<file path="config.mk">
export PLATFORM = asap7
export DESIGN_NAME = ir_fetch
export DESIGN_NICKNAME = d
export VERILOG_FILES = /design/src/rtl/cmd_pkg.sv /design/src/rtl/fetch_timeout.sv /design/src/rtl/ir_fetch.sv
export SDC_FILE = /design/constraint.sdc
export NUM_CORES = 1
export LEC_CHECK = 0
export BUFFER_PORTS_ARGS = -buffer_cell BUFx2_ASAP7_75t_R
export CELL_PAD_IN_SITES_DETAIL_PLACEMENT = 1
export CELL_PAD_IN_SITES_GLOBAL_PLACEMENT = 2
export CORE_MARGIN = 1
export CORE_UTILIZATION = 30
export CORNER = TC
export DETAILED_ROUTE_END_ITERATION = 12
export HOLD_SLACK_MARGIN = 15.0
export PLACE_DENSITY_LB_ADDON = 0.15
export RECOVER_POWER = 25
export SLEW_MARGIN = 30
export SYNTH_ARGS = -nofsm -noshare
export SYNTH_HDL_FRONTEND = slang
export SYNTH_HIERARCHICAL = 1
export SYNTH_MINIMUM_KEEP_SIZE = 0
export SYNTH_SLANG_ARGS = --single-unit
</file>
<file path="constraint.sdc">
# times in ps, capacitances in fF
create_clock -name clk -period 320 [get_ports clk]
set_clock_uncertainty 5 [all_clocks]
set_input_delay 64 -clock clk [delete_from_list [all_inputs] [get_ports clk]]
set_output_delay 64 -clock clk [all_outputs]
set_load 10 [all_outputs]
</file>
<file path="src/rtl/cmd_pkg.sv">
// -----------------------------------------------------------------------------
// cmd_pkg
//   Shared definitions for the manual-step command datapath.
//   - Fetch FSM state encoding (IDLE / REQ / DONE).
//   - Bit positions of the instruction fields inside a 16-bit word.
//   - Default address / data widths and fetch timeout.
// -----------------------------------------------------------------------------
package cmd_pkg;

  // Fetch FSM encoding. Kept as plain 2-bit constants so the state register
  // matches the legacy command-path blocks bit for bit.
  localparam logic [1:0] IDLE = 2'b00;
  localparam logic [1:0] REQ  = 2'b01;
  localparam logic [1:0] DONE = 2'b10;

  // Instruction word layout: [15:12] opcode, [11:8] destination, [7:0] immediate.
  localparam int OP_HI  = 15;
  localparam int OP_LO  = 12;
  localparam int DST_HI = 11;
  localparam int DST_LO = 8;
  localparam int IMM_HI = 7;
  localparam int IMM_LO = 0;

  // Default geometry of the fetch path.
  localparam int DEF_AW      = 8;
  localparam int DEF_DW      = 16;
  localparam int DEF_TIMEOUT = 255;

endpackage

</file>
<file path="src/rtl/fetch_timeout.sv">
// -----------------------------------------------------------------------------
// fetch_timeout
//   Wait-cycle counter for an outstanding ROM read. Counts the cycles a
//   request has been held; expired flags the last permitted cycle.
//
// Ports
//   clk     in   system clock
//   pc_clr  in   asynchronous active-low reset
//   clr     in   restart the count at zero (new request launched)
//   en      in   advance the count by one (request still waiting)
//   expired out  count has reached TIMEOUT-1
// -----------------------------------------------------------------------------
module fetch_timeout
  import cmd_pkg::*;
#(
  parameter int TIMEOUT = DEF_TIMEOUT
) (
  input  logic clk,
  input  logic pc_clr,
  input  logic clr,
  input  logic en,
  output logic expired
);

  logic [7:0] tcnt;

  // NOTE: state registers use non-blocking assignments so every flop samples
  // the values from before the clock edge, independent of statement order.
  always_ff @(posedge clk or negedge pc_clr) begin
    if (!pc_clr) begin
      tcnt <= '0;
    end else if (clr) begin
      tcnt <= '0;
    end else if (en) begin
      tcnt <= tcnt + 8'd1;
    end
  end

  // The request is dropped on the edge that ends the cycle where this is
  // high, so the read stays up for exactly TIMEOUT cycles (counts 0..TIMEOUT-1).
  assign expired = (tcnt == 8'(TIMEOUT - 1));

endmodule

</file>
<file path="src/rtl/ir_fetch.sv">
// -----------------------------------------------------------------------------
// ir_fetch
//   Instruction-fetch reader. Watches the program counter and issues one ROM
//   read for every distinct PC value, holds the request until the ROM
//   acknowledges (or the wait times out), latches the word into the
//   instruction register and announces it with a one-cycle ir_valid pulse.
//
// Ports
//   clk        in        system clock, rising edge
//   pc_clr     in        asynchronous active-low reset (shared with PC block)
//   pc         in  AW    current program counter
//   rom_addr   out AW    fetch address, frozen while rom_rd is high
//   rom_rd     out       read request level
//   rom_data   in  DW    read data, valid with rom_ack
//   rom_ack    in        single-cycle read acknowledge
//   ir         out DW    instruction register
//   ir_valid   out       one-cycle pulse: ir holds a new word
//   opcode     out 4     ir[15:12]
//   dst        out 4     ir[11:8]
//   imm        out 8     ir[7:0]
//   busy       out       FSM is not idle
//   fetch_err  out       sticky: last fetch timed out
// -----------------------------------------------------------------------------
module ir_fetch
  import cmd_pkg::*;
#(
  parameter int AW      = DEF_AW,
  parameter int DW      = DEF_DW,
  parameter int TIMEOUT = DEF_TIMEOUT
) (
  input  logic          clk,
  input  logic          pc_clr,
  input  logic [AW-1:0] pc,
  output logic [AW-1:0] rom_addr,
  output logic          rom_rd,
  input  logic [DW-1:0] rom_data,
  input  logic          rom_ack,
  output logic [DW-1:0] ir,
  output logic          ir_valid,
  output logic [3:0]    opcode,
  output logic [3:0]    dst,
  output logic [7:0]    imm,
  output logic          busy,
  output logic          fetch_err
);

  logic [1:0]    state;
  logic [AW-1:0] fetched_addr;
  logic          first;

  logic          need_fetch;
  logic          tmr_clr;
  logic          tmr_en;
  logic          expired;

  // ---------------------------------------------------------------------------
  // Control decode
  // ---------------------------------------------------------------------------
  // NOTE: every signal driven here gets a default first, so no path through
  // the block leaves it unassigned and no latch is inferred.
  always_comb begin
    need_fetch = 1'b0;
    tmr_clr    = 1'b0;
    tmr_en     = 1'b0;

    // After reset the current PC is always fetched, even if it happens to
    // match the (reset) fetched_addr.
    need_fetch = first || (pc != fetched_addr);

    if (state == IDLE) begin
      tmr_clr = need_fetch;
    end

    // Count only while genuinely waiting; an ack or the final cycle ends the
    // request, and the next launch clears the counter anyway.
    if (state == REQ) begin
      tmr_en = !rom_ack && !expired;
    end
  end

  fetch_timeout #(
    .TIMEOUT (TIMEOUT)
  ) u_timeout (
    .clk     (clk),
    .pc_clr  (pc_clr),
    .clr     (tmr_clr),
    .en      (tmr_en),
    .expired (expired)
  );

  // ---------------------------------------------------------------------------
  // Fetch FSM and output registers
  // ---------------------------------------------------------------------------
  // NOTE: ir is an ordinary register (not a memory array), so it takes a reset
  // value like everything else; a reset mid-fetch must never expose a stale or
  // half-written word.
  always_ff @(posedge clk or negedge pc_clr) begin
    if (!pc_clr) begin
      state        <= IDLE;
      fetched_addr <= '0;
      first        <= 1'b1;
      rom_addr     <= '0;
      rom_rd       <= 1'b0;
      ir           <= '0;
      ir_valid     <= 1'b0;
      fetch_err    <= 1'b0;
    end else begin
      // ir_valid is a pulse: it is only ever set on the REQ->DONE edge.
      ir_valid <= 1'b0;

      case (state)
        IDLE: begin
          if (need_fetch) begin
            rom_addr     <= pc;
            fetched_addr <= pc;
            first        <= 1'b0;
            rom_rd       <= 1'b1;
            state        <= REQ;
          end
        end

        // pc is deliberately not looked at here; any change made while the
        // request is outstanding is picked up once the FSM is back in IDLE.
        REQ: begin
          if (rom_ack) begin
            ir        <= rom_data;
            rom_rd    <= 1'b0;
            fetch_err <= 1'b0;
            ir_valid  <= 1'b1;
            state     <= DONE;
          end else if (expired) begin
            // Abandon the fetch. fetched_addr already holds this address, so
            // it is not retried until pc moves to a different value.
            rom_rd    <= 1'b0;
            fetch_err <= 1'b1;
            state     <= IDLE;
          end
        end

        DONE: begin
          state <= IDLE;
        end

        default: begin
          rom_rd <= 1'b0;
          state  <= IDLE;
        end
      endcase
    end
  end

  // ---------------------------------------------------------------------------
  // Status and field decode
  // ---------------------------------------------------------------------------
  assign busy   = (state != IDLE);

  assign opcode = ir[OP_HI:OP_LO];
  assign dst    = ir[DST_HI:DST_LO];
  assign imm    = ir[IMM_HI:IMM_LO];

endmodule

</file>
==> flow_summary.toml, run 1 <==
[worst_hold_path]
hold_class = "input port to asynchronous set/reset pin"

[timing]
drv_slew = 0
max_slew_margin_pct = 61.7
timing.setup.tns_ps = -1.89
max_freq_mhz = 3110
hold_viol = 0
setup_ws_ps = -1.89
min_period_ps = 322
tightestPinTransition_ps = 123
finalCritPeriodShare_pct = 101
rsz0062_at_grt = "yes"
setup_viol = 1

[placement]
dp_slack_ps = 0.505
dp_hpwl_um = 422
place_congestion = 0.499
place_inst = 362
io_buffers = 70

[global_route]
grt_max_degree = 35
grt_pass1_wl_um = 893
grt_usage_pct = 4.95
grt-ovfl-total = 0
grt_pass1_vias = 2021

[route]
m2Wirelength_um = 228
wl_m3_um = 230
drtIter0Drc = 53
route.detailed.drc = 0
dr_wl_m4_um = 57
finalWirelength_um = 542
firstDrtPassIters = 2
wl_per_cell_um = 1.44
vias_per_cell = 5.04
via_count = 1895
drtAntennaViolNets = 0

[power_and_ir_drop]
p_int_uw = 429
vdd_drop_max_mv = 6.32
pwr-share-comb_pct = 65.5
p_switching_uw = 526
swShare_pct = 55.1
total_power_uw = 955
p_leak_uw = 0.0251
seq_power_share_pct = 25.3
power_frac_clock_pct = 9.3
power-per-cell-area_nw_per_um2 = 25100

[die]
die_h_um = 11.7
num_rows = 35
dieArea_um2 = 137
initial_core_util_pct = 30.9
pin_count = 71
core_area_um2 = 91.3
die_width_um = 11.7

[setup_path]
crit_required_ps = 353
cp-start-kind = "flop"
worstPathMaxFanout = 5
crit_path_end_kind = "flop"
arrival_ps = 355
criticalPathCategory = "flop to flop"

[synthesis]
synth_area_per_cell_um2 = 0.148
synth_comb_area_leader = "simple AND/OR/NAND/NOR gates"
synth_simple_gate_area_share_pct = 17.0
yosysUniqueCellTypes = 26
ys_ff_latch = 38
synthCells = 191
post_synth_xor_area_fraction_pct = 6.00
synth_compound_area_share_pct = 14.4
yosysSeqAreaShare_pct = 51.1
synthAdderAreaFrac_pct = 0
ys_warn_count = 33
syn_area_um2 = 28.2

[final_layout]
diodes = 0
multiInputGateArea_um2 = 10.6
fill_cells = 603
drive_above_1_share_pct = 41.5
final_common_cell = "BUFx2"
fin_cells = 376
final_cell_mix = "BUFx2, DFFASRHQNx1, TIEHIx1"
postLayoutCoreUtil_pct = 41.6
fin_nets = 332
syn2layout_area_growth_pct = 35.0
ff_latch_area_um2 = 14.4

[clock_tree]
cts_root_buffer = "BUFx2"
cts_tree = "done"
worstSkewPairLatency_ps = 53
cts_sinks = 38
path_clk_slew_ps = 36
cts_buffers = 5
htreeDepth = 2
clockBufferDepth = 2

[job]
maxCapViolCount = 0

[status]
violations = "negative setup slack"
status = "complete, but fails checks"
==> sequential cells by signal (all words and copies together) (netlist names) <==
name / cells
rom_rd: 1
first: 1
fetch_err: 1
ir_valid: 1
ir: 16
u_timeout/tcnt: 8
fetched_addr: 8
state: 2
==> area by class of cell <==
type                            count  area share, %
Timing Repair Buffer               93           18.6
Multi-Input combinational cell     95           27.8
Clock buffer                        7           1.95
Tap cell                           70           5.37
Clock inverter                      1          0.230
Sequential cell                    38           37.9
Inverter                           34           3.91
Tie cell                           38           4.37
==> cell families after synthesis <==
group,count (synthesis)
AOI/OAI and AO/OA,35
buffers and inverters,56
other,2
and+or+nand+nor,50
xor gates and xnor gates,10
DFF,38
==> through the flow <==
| step | area [um2] | hold WS (ps) |
|---|---|---|
| finish | 38.0 | 17.2 |
| CTS | 37.7 | 16.9 |
| floorplan | 29.8 | 32.3 |
| global route | 38.0 | 15.7 |
| detailed placement | 36.7 | 55.1 |
| global placement | 36.7 | 54.2 |
==> worst paths after layout <==
path | cells after the start | slack, ps | startpoint | endpoint
hold / removal | 1 | 17 | pc_clr | ir[10]$_DFFE_PN0P_
min in group clk | 2 | 20 | rom_data[7] | ir[7]$_DFFE_PN0P_
max in group asynchronous | 2 | 207 | pc_clr | ir[6]$_DFFE_PN0P_
hold reg to reg | 1 | 52 | fetch_err$_DFFE_PN0P_ | fetch_err$_DFFE_PN0P_
setup / recovery | 9 | -2 | u_timeout/tcnt[5]$_DFFE_PN0P_ | u_timeout/tcnt[4]$_DFFE_PN0P_
setup reg to reg | 9 | -2 | u_timeout/tcnt[5]$_DFFE_PN0P_ | u_timeout/tcnt[4]$_DFFE_PN0P_
==> power groups by stage <==
stage	clock [uW]	sequential, uW	combinational (uW)
6_report	88.6	241	625
5_1_grt	94.4	246	646
4_1_cts	91.4	242	630
3_5_place_dp	0	247	628
3_3_place_gp	0	247	626
2_1_floorplan	0	248	519
==> what timing repair did <==
action / CTS / global route
hold buffers: 0 / 4
setup buffers: 1 / 1
endpoints found under the setup margin: 2 / 6
hold endpoints to repair: 0 / 4
resized for setup: 0 / 1
pin swaps: 6 / 4
==> critical path, cell delays in order, from the launching register on <==
cell,delay (ps)
DFFASRHQNx1,66
OR4x1,26
OR5x1,22
INVx1,8
INVx1,10
AND4x1,36
NOR2x1,22
OR5x1,53
XOR2x2,39
AND2x2,19
==> per-layer routing <==
layer	GRT usage, %	share of wire (%)	vias to the layer above
M1	-	-	766
M2	11.2	42	1015
M3	8.93	42	83
M4	2.38	11	31
M5	1.98	4.6	0
M6	0	0	0
M7	0	0	-
==> cells in the mapped netlist, drive strengths merged <==
library cell / number / area [um2]
AND4: 2 / 0.204
AOI22: 1 / 0.146
XOR2: 9 / 1.53
TIEHI: 2 / 0.0875
OR2: 4 / 0.350
XNOR2: 1 / 0.160
AND5: 1 / 0.292
BUF: 22 / 1.65
NAND2: 6 / 0.525
OR4: 3 / 0.306
DFFASRHQN: 38 / 14.4
INV: 34 / 1.49
AO21: 18 / 1.59
OAI21: 1 / 0.117
OR3: 2 / 0.175
AND3: 7 / 0.612
OR5: 3 / 0.350
AND2: 3 / 0.321
AO211: 5 / 1.17
NOR2: 19 / 1.66
AOI21: 2 / 0.233
OA21: 8 / 0.816
(Power assumes the default switching activity.)
==> run 2, diff against run 1 <==
--- a/config.mk
+++ b/config.mk
@@ -5,13 +5,13 @@
 export SDC_FILE = /design/constraint.sdc
 export NUM_CORES = 1
 export LEC_CHECK = 0
-export BUFFER_PORTS_ARGS = -buffer_cell BUFx2_ASAP7_75t_R
 export CELL_PAD_IN_SITES_DETAIL_PLACEMENT = 1
 export CELL_PAD_IN_SITES_GLOBAL_PLACEMENT = 2
 export CORE_MARGIN = 1
-export CORE_UTILIZATION = 30
+export CORE_UTILIZATION = 36
 export CORNER = TC
 export DETAILED_ROUTE_END_ITERATION = 12
+export DONT_BUFFER_PORTS = 1
 export HOLD_SLACK_MARGIN = 15.0
 export PLACE_DENSITY_LB_ADDON = 0.15
 export RECOVER_POWER = 25
==> run 2 against run 1 <==
Net effect: the flow still finishes with violations (negative setup slack); final area is 1.6% lower; maximum frequency shrank 1.1%; flip-flop and latch count unchanged; largest power group unchanged; clock-buffer cell count fell by 1.
==> flow_summary.toml, run 2 (synthesis gave the netlist of run 1 again) <==
[die]
initial_core_util_pct = 37.1
num_rows = 32
pin_count = 71
die_h_um = 10.8
die_width_um = 10.8
core_area_um2 = 76.0
dieArea_um2 = 118

[power_and_ir_drop]
p_int_uw = 419
pwr-share-comb_pct = 66.1
power-per-cell-area_nw_per_um2 = 25200
p_leak_uw = 0.0256
vdd_drop_max_mv = 5.89
power_frac_clock_pct = 8.1
p_switching_uw = 524
seq_power_share_pct = 25.8
swShare_pct = 55.6

[route]
vias_per_cell = 5.38
via_count = 1910
drtIter0Drc = 51
m2Wirelength_um = 221
wl_per_cell_um = 1.60
route.detailed.drc = 0
wl_m3_um = 267
drtAntennaViolNets = 0
dr_wl_m4_um = 44
firstDrtPassIters = 3
finalWirelength_um = 567
highest_layer = "M5"

[timing]
finalCritPeriodShare_pct = 102
tightestPinTransition_ps = 176
rsz0062_at_grt = "yes"
setup_viol = 1
hold_viol = 0
max_slew_margin_pct = 45.0
drv_slew = 0
max_freq_mhz = 3070
min_period_ps = 325
setup_ws_ps = -5.40
hold_ws_ps = 20.5
timing.setup.tns_ps = -5.40

[clock_tree]
clockBufferDepth = 2
path_clk_slew_ps = 36
cts_sinks = 38
cts_tree = "done"
worstSkewPairLatency_ps = 54
htreeDepth = 2
cts_root_buffer = "BUFx2"
cts_buffers = 5

[global_route]
grt_pass1_vias = 1948
grt_max_degree = 39
grt_usage_pct = 6.18
grt-ovfl-total = 0
grt_pass1_wl_um = 938

[placement]
io_buffers = 0
place_inst = 307
dp_hpwl_um = 408
place_congestion = 0.534

[final_layout]
fin_cells = 355
diodes = 0
drive_above_1_share_pct = 38.8
top_register = "ir"
final_cell_mix = "BUFx2, DFFASRHQNx1, TIEHIx1"
final_common_cell = "BUFx2"
largest_reg_flops = 16
syn2layout_area_growth_pct = 32.9
fin_nets = 317
reg_top3 = "ir: 16 flops, fetched_addr: 8 flops, u_timeout/tcnt: 8 flops"

[status]
status = "complete, but fails checks"
violations = "negative setup slack"

[setup_path]
cp-start-kind = "flop"
criticalPathCategory = "flop to flop"
crit_path_end_kind = "flop"
arrival_ps = 359
reg2reg_depth = 9
worstPathMaxFanout = 4
crit_required_ps = 353

[worst_hold_path]
hold_class = "input port to flop"
whs_path_depth = 2

[job]
maxCapViolCount = 0
-- run 2: through the flow --
step / util [%] / instance area (um2) / power (uW) / setup WS [ps]
after floorplan: - / 29.8 / 767 / -24.8
after global placement: 44.3 / 33.7 / 855 / 10.5
after detailed placement: 44.3 / 33.7 / 860 / -1.40
after CTS: 48.0 / 36.5 / 945 / -7.46
after global routing: 49.2 / 37.4 / 973 / -13.5
final: 49.2 / 37.4 / 942 / -5.40
-- run 2: final timing paths --
kind / start / end / slack (ps)
setup / recovery: u_timeout/tcnt[2]$_DFFE_PN0P_ / u_timeout/tcnt[4]$_DFFE_PN0P_ / -5
min in group asynchronous: pc_clr / u_timeout/tcnt[6]$_DFFE_PN0P_ / 29
hold / removal: rom_data[6] / ir[6]$_DFFE_PN0P_ / 21
setup reg to reg: u_timeout/tcnt[2]$_DFFE_PN0P_ / u_timeout/tcnt[4]$_DFFE_PN0P_ / -5
max in group asynchronous: pc_clr / first$_DFFE_PN1P_ / 210
hold reg to reg: fetch_err$_DFFE_PN0P_ / fetch_err$_DFFE_PN0P_ / 54
-- run 2: critical path, cell delays in order, from the launching register on --
cell and delay (ps):
DFFASRHQNx1 66, OR4x1 28, OR5x1 25, INVx1 8, INVx1 10, AND4x1 36, NOR2x1 21, OR5x1 53
XOR2x2 38, AND2x2 19
-- run 2: layer usage --
metal	global-route usage, %	vias up
M4	2.51	34
M6	0	0
M5	2.95	0
M3	11.8	116
M1	-	738
M2	13.2	1022
M7	0	-
-- run 2: final cells by class --
cell class                 instances  area, um2
fill                             510       38.6
sequential                        38       14.4
multi-input combinational         95       10.6
timing repair buffer              78       6.72
tap                               64       1.87
tie                               38       1.66
inverter                          34       1.49
clock buffer                       6      0.539
clock inverter                     2      0.146
-- run 2: what timing repair did --
action / 4_1_cts / 5_1_grt
hold buffers: 27 / 8
gates resized for setup: 0 / 1
endpoints found under the hold margin: 63 / 8
setup buffers: 2 / 3
pin swaps: 6 / 4
setup endpoints to repair: 2 / 7
-- run 2: power groups by stage --
| stage | registers [uW] | logic (uW) | clock network (uW) |
|---|---|---|---|
| 5_1_grt | 248 | 643 | 82.8 |
| 3_3_place_gp | 247 | 609 | 0 |
| 4_1_cts | 244 | 623 | 78.5 |
| 6_report | 243 | 623 | 76.1 |
| 3_5_place_dp | 248 | 611 | 0 |
| 2_1_floorplan | 248 | 519 | 0 |
